### src/rtl/pcss_node_pkg.sv
// pcss_node_pkg: shared flit/timestamp widths, queue-entry layout and late-window helper.
// Latency: n/a (types, constants and a constant function only).
// Backpressure: n/a.
package pcss_node_pkg;

  localparam int PCSS_FW       = 59;
  localparam int PCSS_TS_W     = 8;
  // A head whose timestamp trails tik_cnt by less than this is late, not far-future.
  localparam int PCSS_LATE_WIN = 1 << (PCSS_TS_W - 1);

  // One queued host flit: config marker, release time step, payload.
  typedef struct packed {
    logic                 cfg;
    logic [PCSS_TS_W-1:0] ts;
    logic [PCSS_FW-1:0]   flit;
  } q_entry_t;

  // Late window (half the timestamp space) rescaled for a non-default timestamp width.
  function automatic int late_win(input int ts_w);
    if (ts_w <= PCSS_TS_W) begin
      return PCSS_LATE_WIN >> (PCSS_TS_W - ts_w);
    end
    return PCSS_LATE_WIN << (ts_w - PCSS_TS_W);
  endfunction

endpackage

### src/rtl/sync_fifo.sv
// sync_fifo: single-clock FIFO with show-ahead head, occupancy count and full/empty flags.
// Latency: a push at edge k is visible on head after edge k (when the FIFO was empty).
// Backpressure: pushes while full and pops while empty are ignored; callers gate on full/empty.
module sync_fifo #(
  parameter int W     = 8,
  parameter int DEPTH = 16
) (
  input  logic                     clk,
  input  logic                     rst_n,
  input  logic                     push,
  input  logic [W-1:0]             push_dat,
  input  logic                     pop,
  output logic [W-1:0]             head,
  output logic                     full,
  output logic                     empty,
  output logic [$clog2(DEPTH):0]   count
);

  localparam int AW = $clog2(DEPTH);
  localparam int CW = AW + 1;

  logic [W-1:0]  mem [DEPTH];
  logic [AW-1:0] wr_ptr;
  logic [AW-1:0] rd_ptr;
  logic          do_push;
  logic          do_pop;

  assign do_push = push & ~full;
  assign do_pop  = pop & ~empty;
  assign full    = (count == CW'(DEPTH));
  assign empty   = (count == '0);
  assign head    = mem[rd_ptr];

  // Storage array: written on accepted pushes only, no reset needed since reads are gated by empty.
  always_ff @(posedge clk) begin
    if (do_push) begin
      mem[wr_ptr] <= push_dat;
    end
  end

  // Pointers wrap naturally (power-of-2 depth); count tracks occupancy for full/empty.
  always_ff @(posedge clk or negedge rst_n) begin
    if (!rst_n) begin
      wr_ptr <= '0;
      rd_ptr <= '0;
      count  <= '0;
    end else begin
      if (do_push) begin
        wr_ptr <= wr_ptr + AW'(1);
      end
      if (do_pop) begin
        rd_ptr <= rd_ptr + AW'(1);
      end
      case ({do_push, do_pop})
        2'b10:   count <= count + CW'(1);
        2'b01:   count <= count - CW'(1);
        default: count <= count;
      endcase
    end
  end

endmodule

### src/rtl/node_spike_scheduler.sv
// node_spike_scheduler: tik time base plus timestamp-gated, credit-controlled flit injector for a PCSS node.
// Latency: 2 cycles minimum from accepted push to flit_out_wr; spikes also wait until tik_cnt reaches ts.
// Backpressure: in_ready drops when the queue is full; release stalls at zero credits or on a future-ts head.
module node_spike_scheduler
  import pcss_node_pkg::*;
#(
  parameter int FW       = PCSS_FW,
  parameter int TS_W     = PCSS_TS_W,
  parameter int TIK_HALF = 128,
  parameter int DEPTH    = 16,
  parameter int CREDITS  = 4
) (
  input  logic                     clk,
  input  logic                     rst_n,
  input  logic                     run,
  input  logic                     in_valid,
  output logic                     in_ready,
  input  logic                     in_cfg,
  input  logic [TS_W-1:0]          in_ts,
  input  logic [FW-1:0]            in_flit,
  output logic                     tik,
  output logic [TS_W-1:0]          tik_cnt,
  output logic                     flit_out_wr,
  output logic [FW-1:0]            flit_out,
  input  logic                     credit_ret,
  output logic                     late,
  output logic [$clog2(DEPTH):0]   fifo_count
);

  localparam int DIV_W    = (TIK_HALF > 1) ? $clog2(TIK_HALF) : 1;
  localparam int CRD_W    = $clog2(CREDITS + 1);
  localparam int LATE_WIN = late_win(TS_W);

  typedef struct packed {
    logic            cfg;
    logic [TS_W-1:0] ts;
    logic [FW-1:0]   flit;
  } entry_t;

  entry_t           push_ent;
  entry_t           head_ent;
  logic             fifo_full;
  logic             fifo_empty;
  logic             push;
  logic             fire;
  logic             eligible;
  logic             ts_match;
  logic             ts_late;
  logic [TS_W-1:0]  ts_diff;
  logic [DIV_W-1:0] div_cnt;
  logic             div_wrap;
  logic [CRD_W-1:0] credits;

  // Host side: accept whenever there is room; no pass-through around a full queue.
  assign in_ready = ~fifo_full;
  assign push     = in_valid & ~fifo_full;

  // Pack the incoming host beat into a queue entry.
  always_comb begin
    push_ent      = '0;
    push_ent.cfg  = in_cfg;
    push_ent.ts   = in_ts;
    push_ent.flit = in_flit;
  end

  sync_fifo #(
    .W     ($bits(entry_t)),
    .DEPTH (DEPTH)
  ) u_fifo (
    .clk      (clk),
    .rst_n    (rst_n),
    .push     (push),
    .push_dat (push_ent),
    .pop      (fire),
    .head     (head_ent),
    .full     (fifo_full),
    .empty    (fifo_empty),
    .count    (fifo_count)
  );

  assign div_wrap = (div_cnt == DIV_W'(TIK_HALF - 1));

  // Tik divider: toggles tik every TIK_HALF running cycles; tik_cnt advances on each falling toggle.
  always_ff @(posedge clk or negedge rst_n) begin
    if (!rst_n) begin
      div_cnt <= '0;
      tik     <= 1'b0;
      tik_cnt <= '0;
    end else if (run) begin
      if (div_wrap) begin
        div_cnt <= '0;
        tik     <= ~tik;
        if (tik) begin
          tik_cnt <= tik_cnt + TS_W'(1);
        end
      end else begin
        div_cnt <= div_cnt + DIV_W'(1);
      end
    end
  end

  // Head age in modular time: zero is on time, the lower half-space is late, the rest is future.
  assign ts_diff  = tik_cnt - head_ent.ts;
  assign ts_match = (ts_diff == '0);
  assign ts_late  = (ts_diff != '0) && (ts_diff < TS_W'(LATE_WIN));
  assign eligible = head_ent.cfg | ts_match | ts_late;
  assign fire     = ~fifo_empty & (credits != '0) & eligible;

  // Registered node-side outputs: strobe, payload and late flag line up in the same cycle.
  always_ff @(posedge clk or negedge rst_n) begin
    if (!rst_n) begin
      flit_out_wr <= 1'b0;
      flit_out    <= '0;
      late        <= 1'b0;
    end else begin
      flit_out_wr <= fire;
      late        <= fire & ~head_ent.cfg & ~ts_match;
      if (fire) begin
        flit_out <= head_ent.flit;
      end
    end
  end

  // Credit counter: release consumes, return refunds, both together cancel, returns saturate at CREDITS.
  always_ff @(posedge clk or negedge rst_n) begin
    if (!rst_n) begin
      credits <= CRD_W'(CREDITS);
    end else if (fire && !credit_ret) begin
      credits <= credits - CRD_W'(1);
    end else if (!fire && credit_ret && (credits < CRD_W'(CREDITS))) begin
      credits <= credits + CRD_W'(1);
    end
  end

endmodule

### config.mk
export PLATFORM = asap7
export DESIGN_NAME = node_spike_scheduler
export DESIGN_NICKNAME = d
export VERILOG_FILES = /design/src/rtl/pcss_node_pkg.sv /design/src/rtl/sync_fifo.sv /design/src/rtl/node_spike_scheduler.sv
export SDC_FILE = /design/constraint.sdc
export NUM_CORES = 1
export LEC_CHECK = 0
export BUFFER_PORTS_ARGS = -buffer_cell BUFx2_ASAP7_75t_R
export CAP_MARGIN = 20
export CORE_ASPECT_RATIO = 1.5
export CORE_MARGIN = 3
export CORE_UTILIZATION = 25
export CORNER = BC
export CTS_CLUSTER_DIAMETER = 15
export DETAILED_ROUTE_END_ITERATION = 6
export GPL_TIMING_DRIVEN = 0
export MAX_ROUTING_LAYER = M5
export SLEW_MARGIN = 10
export SYNTH_ARGS = -nofsm -noshare
export SYNTH_HDL_FRONTEND = slang
export SYNTH_HIERARCHICAL = 1
export SYNTH_MINIMUM_KEEP_SIZE = 0
export SYNTH_SLANG_ARGS = --single-unit
### constraint.sdc
# times in ps, capacitances in fF
create_clock -name clk -period 1800 [get_ports clk]
set_input_delay 450 -clock clk [delete_from_list [all_inputs] [get_ports clk]]
set_output_delay 450 -clock clk [all_outputs]
set_load 1 [all_outputs]
==> run_results.csv, run 1 <==
group,metric,value,unit
run_status,status,"finished clean",
clock_tree,ctsResizeCount,0,
setup_path,critPathMaxStageDelay,69,ps
layout,drive_gt1_share,28.35,%
layout,diodes,0,
hold_path,hold_class,"reg2reg",
sta,setup_viol,0,
logic_synthesis,synthCells,6038,
setup_path,crit_fanout,15,
global_route,grt_max_degree,36,
global_route,grt_pass1_vias,50117,
power_and_ir_drop,p_leak,527.1,nW
die,fp.dieH,74.80,um
logic_synthesis,synth_warnings,33,
logic_synthesis,syn_avg_cell_area,0.1307,um2
die,rows,253,
die,core_area,3128,um2
hold_path,min_delay_worst_endpoint,"u_fifo/mem[10][60]",
clock_tree,clock_sinks,1181,
clock_tree,clockRootBuffer,"BUFx16f",
setup_path,cp_slowest_cell,"NAND2x1",
logic_synthesis,synth_area_leaders,"DFFHQNx1 (40%), NAND2x1 (12%), AO21x1 (8.9%)",
clock_tree,cts.clk_slew.worst_paths,17,ps
global_route,grt_pass1_wl,37.00,mm
sta,skew,12.16,ps
clock_tree,post_cts.repair.setup_buffers,0,
logic_synthesis,ys_seq_elements,1181,
logic_synthesis,yosys.area.top_type_share,40.22,%
logic_synthesis,ys.flop_type,"DFFHQNx1",
setup_path,rrSetupSlack,946,ps
flow_run,maxCapViolCount,0,
clock_tree,insertion_delay,80,ps
logic_synthesis,synth.most_common_cell,"DFFHQNx1",
logic_synthesis,synth_commonest_cells,"DFFHQNx1 (1,088), NAND2x1 (1,086), AO21x1 (801), NOR2x1 (754), INVx1 (449)",
power_and_ir_drop,max-vdd-ir-drop,2.182,mV
route,drt_iter0_drc,1143,
setup_path,worstReg2RegEnd,"u_fifo/count[3]",
clock_tree,htree_levels,2,
route,viasPerCell,8.267,
layout,area_growth_syn_to_layout,8.154,%
sta,hold_slack,45.28,ps
setup_path,critPathKind,"reg2reg",
route,vias,57962,
clock_tree,cts-hold-fix-buffers,0,
setup_path,rr_startpoint,"u_fifo/rd_ptr[3]",
die,io_pins,149,
die,chipWidth,51.87,um
sta,worst_pin_slew,190.5,ps
global_route,grt_overflow,0,
logic_synthesis,seq_area_frac_synth,44.69,%
logic_synthesis,synthDistinctLibCells,41,
clock_tree,cts_buffers,53,
route,routed_wl,27.78,mm
sta,relSlewSlack,40.48,%
placed_design,hpwlAfterDp,20.60,mm
logic_synthesis,netlist_area,788.9,um2
clock_tree,cts_tree,"built",
sta,rsz0062_at_grt,"false",
die,start_util,25.22,%
logic_synthesis,synthArstFlopShare,7.875,%
sta,layout_min_cycle_time,853.6,ps
route,ant_nets,0,
setup_path,critPathArrivalTime,917,ps
layout,fillers,13433,
sta,setup_tns,0,ps
placed_design,gp_congestion,0.6826,
setup_path,worst_setup_path_start_kind,"flop",
sta,finalCritPeriodShare,47.42,%
setup_path,crit_top_cell,"INVx1",
hold_path,hold_path_depth,2,
hold_path,holdCritStartpoint,"u_fifo/mem[10][60]",
power_and_ir_drop,power.density,7342,nW/um2
setup_path,required,1864,ps
route,drc_errors,0,
route,drt-pass1-iter-count,5,
route,wire_per_inst,3.962,um
sta,hold_viol,0,
setup_path,endpoint_kind,"flop",
layout,nets,6409,
sta,fmaxAchievable,1172,MHz
sta,final_max_slew_viol_count,0,
placed_design,io_buffers,148,
setup_path,cp_cell_sequence,"BUFx2, INVx1, NAND2x1, BUFx2, OA33x2, AND3x1, XNOR2x2, OR4x1, OA211x2, XNOR2x1, OAI21x1, INVx3, BUFx4f, INVx1, AO21x1, AO21x1, INVx1, FAx1, INVx1, FAx1, INVx1, AND4x1, OR4x1, XNOR2x2",
clock_tree,cts_max_path_buffers,3,
global_route,grt_use_total,10.62,%
setup_path,rr_worst_depth,24,
die,dieArea,3879,um2
logic_synthesis,synth.largest_area_cell,"DFFHQNx1",
[metal layers]
layer | routed length, um | global-route usage, % | vias up
M1 | - | - | 20422
M2 | 9305 | 16.46 | 33213
M3 | 14820 | 18.86 | 3886
M4 | 2401 | 1.442 | 441
M5 | 1251 | 2.404 | 0
M6 | 0 | - | 0
M7 | 0 | - | -
[per-stage QoR]
stage / instances / power (mW) / cell area [um2] / util (%) / setup WS, ps
2_1_floorplan: 6129 / 4.800 / 792.9 / - / 1153
3_3_place_gp: 6910 / 5.399 / 822.1 / 26.28 / 952.5
3_5_place_dp: 6912 / 5.421 / 822.8 / 26.30 / 946.1
4_1_cts: 7011 / 6.250 / 853.2 / 27.28 / 945.2
5_1_grt: 7011 / 6.412 / 853.2 / 27.28 / 910.4
6_report: 7011 / 6.264 / 853.2 / 27.28 / 946.4
[cells by family after synthesis]
logic type / after synthesis / synth area share [%]
other: 2 / 0.01109
AND/OR/NAND/NOR: 2101 / 23.48
adder cells (fa/ha/maj): 6 / 0.1183
buffers and inverters: 985 / 8.677
XOR/XNOR: 33 / 0.6746
AO/OA/AOI/OAI: 1730 / 22.35
flip-flops: 1181 / 44.69
[worst max-delay path by stage]
| stage | cells past startpoint | from | end | slack [ps] |
|---|---|---|---|---|
| global route | 24 | u_fifo/rd_ptr[3] | u_fifo/count[3] | 910 |
| CTS | 24 | u_fifo/rd_ptr[3] | u_fifo/count[3] | 945 |
| detailed placement | 24 | u_fifo/rd_ptr[3] | u_fifo/count[3] | 946 |
| finish | 24 | u_fifo/rd_ptr[3] | u_fifo/count[3] | 946 |
| floorplan | 10 | in_valid | u_fifo/count[3] | 1153 |
| global placement | 24 | u_fifo/rd_ptr[3] | u_fifo/count[3] | 953 |
[cell type report]
class | instances | area (um2) | area share (%)
Clock inverter | 18 | 1.662 | 0.1948
Multi-Input combinational cell | 3870 | 367.8 | 43.11
Clock buffer | 81 | 28.78 | 3.373
Inverter | 452 | 19.83 | 2.324
Buffer | 533 | 48.62 | 5.699
Tap cell | 633 | 18.46 | 2.163
Sequential cell | 1181 | 352.5 | 41.32
Timing Repair Buffer | 150 | 11.45 | 1.341
Tie cell | 93 | 4.068 | 0.4768
[worst max-delay path, delay by kind of cell, from the launching register on]
family	cells	cell delay, ps
AOI/OAI and AO/OA	5	167
and+or+nand+nor	5	166
buffers and inverters	9	253
DFF	1	40
xor gates and xnor gates	3	72
adders and majority gates	2	59
[cell usage in the layout (no fill, tap or decap), types with 6 or more instances in the layout]
master,n
NAND2x1,1086
AND3x1,40
BUFx12,7
XNOR2x2,25
OR3x1,77
INVx1,449
INVx3,7
NOR2x1,754
OA33x2,36
TIEHIx1,93
BUFx2,488
BUFx3,88
XOR2x2,6
DFFHQNx1,1088
AND2x2,73
AO21x2,41
OA211x2,355
BUFx4f,36
INVx5,6
BUFx24,55
BUFx12f,11
OR4x1,45
OA21x2,380
OAI21x1,7
DFFASRHQNx1,93
OR5x1,6
AO21x1,801
AND4x1,9
BUFx6f,70
BUFx16f,7
AO33x2,96
[where the power goes]
| part | internal [mW] | switching [mW] |
|---|---|---|
| logic | 1.55 | 1.52 |
| clock network | 0.484 | 0.363 |
| registers | 1.94 | 0.410 |
| total | 3.97 | 2.29 |
[flip-flops by register name, indices dropped and copies added (netlist names)]
name,flops
u_fifo/wr_ptr,4
flit_out_wr,1
tik_cnt,8
tik,1
div_cnt,7
late,1
credits,3
u_fifo/rd_ptr,4
flit_out,59
u_fifo/count,5
u_fifo/mem,1088
Note: power is estimated with default switching activity, not from simulation.
==> run 2: changes to the inputs <==
==> constraint.sdc (replaced) <==
# times in ps, capacitances in fF
create_clock -name clk -period 840 [get_ports clk]
set_input_delay 210 -clock clk [delete_from_list [all_inputs] [get_ports clk]]
set_output_delay 210 -clock clk [all_outputs]
set_load 1 [all_outputs]
==> run 2 against run 1 <==
  * Sequential power grew 110%
  * Sequential share of layout area is essentially flat
  * Wire length grew 0.69%
  * Clock-buffer cell count unchanged
  * Register-to-register slack got worse by 860 ps
  * Combinational power rose by 120%
  * Worst hold slack barely moved
  * Die area unchanged
  * Cell count hardly changed
  * Utilization about the same
  * Largest power group unchanged
==> run_results.csv, run 2 (synthesis gave the netlist of run 1 again) <==
group,metric,value,unit
run_status,status,"finished clean",
layout,drive_gt1_share,28.40,%
placed_design,hpwlAfterDp,20.60,mm
flow_run,maxCapViolCount,0,
power_and_ir_drop,clkPwrFrac,13.5,%
setup_path,required,903,ps
route,ant_nets,0,
power_and_ir_drop,switching_share,36.66,%
setup_path,worstReg2RegEnd,"u_fifo/count[3]",
hold_path,hold_path_depth,2,
global_route,grt_pass1_vias,50163,
die,core_area,3128,um2
layout,area_growth_syn_to_layout,8.202,%
die,rows,253,
sta,final_max_slew_viol_count,0,
global_route,grt_max_degree,36,
setup_path,worst_setup_path_start_kind,"flop",
power_and_ir_drop,p_leak,527.4,nW
sta,skew,12.06,ps
setup_path,crit_start,"u_fifo/rd_ptr[2]",
clock_tree,cts_buffers,53,
sta,rsz0062_at_grt,"false",
layout,multi_input_area,367.9,um2
sta,setup_viol,0,
layout,largest_reg_flops,1088,
clock_tree,cts-hold-fix-buffers,0,
die,dieArea,3879,um2
power_and_ir_drop,p_comb_share,49.1,%
power_and_ir_drop,max-vdd-ir-drop,4.703,mV
power_and_ir_drop,power.density,15770,nW/um2
sta,worst_pin_slew,134.5,ps
placed_design,io_buffers,148,
setup_path,critPathArrivalTime,816,ps
die,fp.dieH,74.80,um
layout,fin_cells,7014,
layout,top_register,"u_fifo/mem",
layout,ff_latch_area,352.5,um2
placed_design,placed_cell_area,822.8,um2
route,vias,58458,
sta,fmaxAchievable,1328,MHz
layout,stdcell_area,853.6,um2
global_route,grt_use_total,10.68,%
sta,layout_min_cycle_time,752.9,ps
sta,setup_tns,0,ps
global_route,grt_pass1_wl,37.15,mm
global_route,grt_overflow,0,
placed_design,gp_congestion,0.6826,
sta,hold_slack,45.31,ps
route,drt-pass1-iter-count,7,
setup_path,crit_end,"u_fifo/count[3]",
sta,relSlewSlack,57.96,%
layout,diodes,0,
clock_tree,clockRootBuffer,"BUFx16f",
route,viasPerCell,8.334,
clock_tree,cts_max_path_buffers,3,
layout,fillers,13428,
route,wire_per_inst,3.988,um
layout,largest_registers,"u_fifo/mem x1088, flit_out x59, tik_cnt x8",
layout,mostFrequentLayoutCells,"DFFHQNx1 (1,088), NAND2x1 (1,085), AO21x1 (801)",
setup_path,rr_worst_depth,26,
power_and_ir_drop,p_switching,4.936,mW
clock_tree,insertion_delay,80,ps
power_and_ir_drop,power_frac_seq,37.4,%
route,drc_errors,0,
setup_path,crit_fanout,15,
clock_tree,htree_levels,2,
die,chipWidth,51.87,um
sta,hold_viol,0,
setup_path,endpoint_kind,"flop",
placed_design,place_inst,6912,
hold_path,hold_class,"reg2reg",
route,drt_iter0_drc,1175,
clock_tree,cts.clk_slew.worst_paths,17,ps
route,wl_m3,14.93,mm
setup_path,critPathKind,"reg2reg",
die,io_pins,149,
clock_tree,clock_sinks,1181,
die,start_util,25.22,%
layout,mostFrequentLayoutCell,"DFFHQNx1",
route,drt-m2-wl,9.372,mm
setup_path,rr_startpoint,"u_fifo/rd_ptr[2]",
route,dr_wl_m4,2.382,mm
power_and_ir_drop,intPower,8.527,mW
layout,nets,6412,
route,routed_wl,27.97,mm
setup_path,rrSetupSlack,87,ps
sta,finalCritPeriodShare,89.63,%
clock_tree,cts_tree,"built",
[run 2: cell count changes in the layout (fill, tap and decap cells not counted), sizes merged]
cell and delta:
BUF +3
[run 2: metal layers]
layer	up-vias	track usage (%)	part of all wire (%)
M1	20427	-	-
M2	33627	16.47	34
M3	3941	18.99	53
M4	463	1.458	8.5
M5	0	2.451	4.6
M6	0	-	0
M7	-	-	0
[run 2: what timing repair did]
item | CTS | global route
setup buffers | 3 | 0
gates resized for setup | 1 | 0
endpoints found under the setup margin | 1 | 0
[run 2: layout make-up]
cell class,instances,area share [%]
Inverter,452,2.323
Clock inverter,18,0.1947
Timing Repair Buffer,153,1.378
Sequential cell,1181,41.30
Tap cell,633,2.162
Clock buffer,81,3.372
Multi-Input combinational cell,3870,43.10
Buffer,533,5.696
Tie cell,93,0.4766
[run 2: power groups by stage]
stage	registers (mW)	logic (mW)	clock network, mW
3_3_place_gp	5.10	6.47	0
4_1_cts	5.04	6.58	1.82
2_1_floorplan	5.03	5.25	0
6_report	5.04	6.61	1.82
3_5_place_dp	5.11	6.50	0
5_1_grt	5.09	6.82	1.87
[run 2: per-stage QoR]
| step | util, % | total power, mW | worst slack, ps |
|---|---|---|---|
| after floorplan | - | 10.29 | 250.8 |
| after global placement | 26.28 | 11.57 | -7.492 |
| after detailed placement | 26.30 | 11.62 | -13.90 |
| after CTS | 27.29 | 13.44 | 74.77 |
| after global routing | 27.29 | 13.78 | 47.52 |
| final | 27.29 | 13.46 | 87.07 |
[run 2: critical path: stages (launching register included)]
cell         delay [ps]
DFFASRHQNx1          40
BUFx2                24
NOR2x1               46
BUFx2                42
OA211x2              50
OR3x1                22
AO21x1               16
BUFx2                22
OA22x2               23
OR4x1                25
OA211x2              27
XNOR2x1              18
OAI21x1              13
BUFx6f               16
INVx3                19
BUFx4f               35
INVx1                18
AO21x1               33
AO21x1               23
INVx1                15
FAx1                 27
INVx1                17
FAx1                 31
INVx1                10
AND4x1               14
OR4x1                27
XNOR2x2              21
[run 2: worst min-delay path by stage]
stage / startpoint / end / slack (ps)
floorplan: u_fifo/mem[10][11] / u_fifo/mem[10][11] / 44
global placement: u_fifo/mem[10][26] / u_fifo/mem[10][26] / 45
detailed placement: u_fifo/mem[5][18] / u_fifo/mem[5][18] / 45
CTS: u_fifo/mem[10][60] / u_fifo/mem[10][60] / 45
global route: u_fifo/mem[10][11] / u_fifo/mem[10][11] / 46
finish: u_fifo/mem[10][60] / u_fifo/mem[10][60] / 45
==> run 3: changes to the inputs <==
--- a/config.mk
+++ b/config.mk
@@ -11,6 +11,7 @@
 export CORE_MARGIN = 3
 export CORE_UTILIZATION = 25
 export CORNER = BC
+export CTS_BUF_LIST = BUFx8_ASAP7_75t_R
 export CTS_CLUSTER_DIAMETER = 15
 export DETAILED_ROUTE_END_ITERATION = 6
 export GPL_TIMING_DRIVEN = 0
==> run 3 against run 2 <==
  * Die area unchanged
  * Wire length rose by 0.79%
  * Clock skew shrank 1.8 ps
  * Largest power group unchanged
==> run_results.csv, run 3 (synthesis gave the netlist of run 1 again) <==
group,metric,value,unit
route,dr_wl_m4,2.426,mm
layout,diodes,0,
setup_path,worst_setup_path_start_kind,"flop",
sta,relSlewSlack,57.77,%
flow_run,maxCapViolCount,0,
die,fp.dieH,74.80,um
route,wl_m3,15.10,mm
route,drt-pass1-iter-count,4,
route,wire_per_inst,3.950,um
setup_path,endpoint_kind,"flop",
layout,area_growth_syn_to_layout,8.210,%
layout,drive_gt1_share,29.09,%
route,ant_nets,0,
layout,ff_latch_area,352.5,um2
route,viasPerCell,8.242,
setup_path,required,910,ps
layout,largest_reg_flops,1088,
hold_path,hold_class,"reg2reg",
route,routed_wl,28.19,mm
placed_design,gp_congestion,0.6826,
setup_path,critPathMaxStageDelay,52,ps
sta,layout_min_cycle_time,764.3,ps
setup_path,cp_slowest_cell,"OA211x2",
die,io_pins,149,
clock_tree,htree_levels,3,
layout,mostFrequentLayoutCell,"DFFHQNx1",
die,core_area,3128,um2
power_and_ir_drop,max-vdd-ir-drop,4.728,mV
power_and_ir_drop,power.density,15570,nW/um2
clock_tree,insertion_delay,86,ps
route,drc_errors,0,
layout,fillers,13555,
clock_tree,cts.clk_slew.worst_paths,13,ps
layout,mostFrequentLayoutCells,"DFFHQNx1 (1,088), NAND2x1 (1,085), AO21x1 (801)",
die,dieArea,3879,um2
route,vias,58821,
setup_path,critPathKind,"reg2reg",
layout,top_register,"u_fifo/mem",
clock_tree,clockRootBuffer,"BUFx8",
global_route,grt_use_total,10.78,%
setup_path,rrSetupSlack,76,ps
global_route,grt_overflow,0,
placed_design,io_buffers,148,
layout,multi_input_area,367.9,um2
placed_design,hpwlAfterDp,20.60,mm
sta,final_max_slew_viol_count,0,
sta,fmaxAchievable,1308,MHz
setup_path,crit_top_cell,"INVx1",
layout,largest_registers,"u_fifo/mem x1088, flit_out x59, tik_cnt x8",
run_status,status,"finished clean",
clock_tree,cts_buffers,120,
sta,rsz0062_at_grt,"false",
sta,skew,10.25,ps
sta,worst_pin_slew,135.1,ps
clock_tree,cts-hold-fix-buffers,0,
setup_path,crit_fanout,15,
clock_tree,cts_max_path_buffers,3,
die,rows,253,
layout,nets,6479,
sta,hold_viol,0,
die,start_util,25.22,%
clock_tree,clock_sinks,1181,
sta,setup_viol,0,
setup_path,critPathArrivalTime,834,ps
placed_design,placed_cell_area,822.8,um2
route,drt_iter0_drc,1185,
power_and_ir_drop,p_leak,521.7,nW
die,chipWidth,51.87,um
sta,hold_slack,45.33,ps
sta,finalCritPeriodShare,90.99,%
clock_tree,cts_tree,"built",
global_route,grt_pass1_vias,50839,
layout,stdcell_area,853.6,um2
global_route,grt_max_degree,36,
global_route,grt_pass1_wl,37.46,mm
route,drt-m2-wl,9.408,mm
## run 3: cell count changes in the layout (fill, tap and decap cells not counted), sizes merged
cell and change:
INV +52, CKINVDC +1, BUF +70
## run 3: through the flow
stage	utilization [%]	setup WS [ps]	instances	setup TNS, ps	power (mW)
2_1_floorplan	-	250.8	6129	0	10.29
4_1_cts	27.29	73.85	7137	0	13.26
3_3_place_gp	26.28	-7.492	6910	-7.492	11.57
5_1_grt	27.29	41.07	7137	0	13.62
3_5_place_dp	26.30	-13.90	6912	-13.90	11.62
6_report	27.29	75.66	7137	0	13.29
## run 3: path summary, 6_finish.rpt
kind	start	end	depth (start not counted)
worst max-delay path	u_fifo/rd_ptr[2]	u_fifo/count[3]	26
worst min-delay path	u_fifo/mem[5][22]	u_fifo/mem[5][22]	2
worst max register to register	u_fifo/rd_ptr[2]	u_fifo/count[3]	26
max in group asynchronous	rst_n	flit_out[25]	2
worst min register to register	u_fifo/mem[5][22]	u_fifo/mem[5][22]	2
min in group asynchronous	rst_n	flit_out_wr	1
## run 3: report_power, final
group / internal [mW] / switching (mW) / total, mW
clock: 0.835 / 0.796 / 1.63
combinational: 3.33 / 3.28 / 6.61
sequential: 4.17 / 0.880 / 5.05
## run 3: cell type report
cell class | count | area share (%)
clock buffer | 151 | 3.095
tap | 633 | 2.162
sequential | 1181 | 41.30
timing repair buffer | 153 | 1.378
tie | 93 | 0.4765
clock inverter | 71 | 0.4782
buffer | 533 | 5.696
inverter | 452 | 2.323
multi-input combinational | 3870 | 43.10
## run 3: what timing repair did
action | in CTS | in global routing
gates resized for setup | 1 | 0
setup endpoints to repair | 1 | 0
setup buffers | 3 | 0
## run 3: critical path: cells and delay by family (launching register included)
family	cells	cell delay [ps]
compound gates	7	184
xor+xnor	2	39
fa+ha+maj	2	58
buf+inv	10	218
flops	1	39
simple gates	5	133
## run 3: routing by layer
layer / vias to the layer above / track usage [%] / share of wire (%)
M7: - / - / 0
M6: 0 / - / 0
M5: 0 / 2.448 / 4.5
M4: 543 / 1.718 / 8.6
M3: 3905 / 19.17 / 54
M2: 33756 / 16.42 / 33
M1: 20617 / - / -
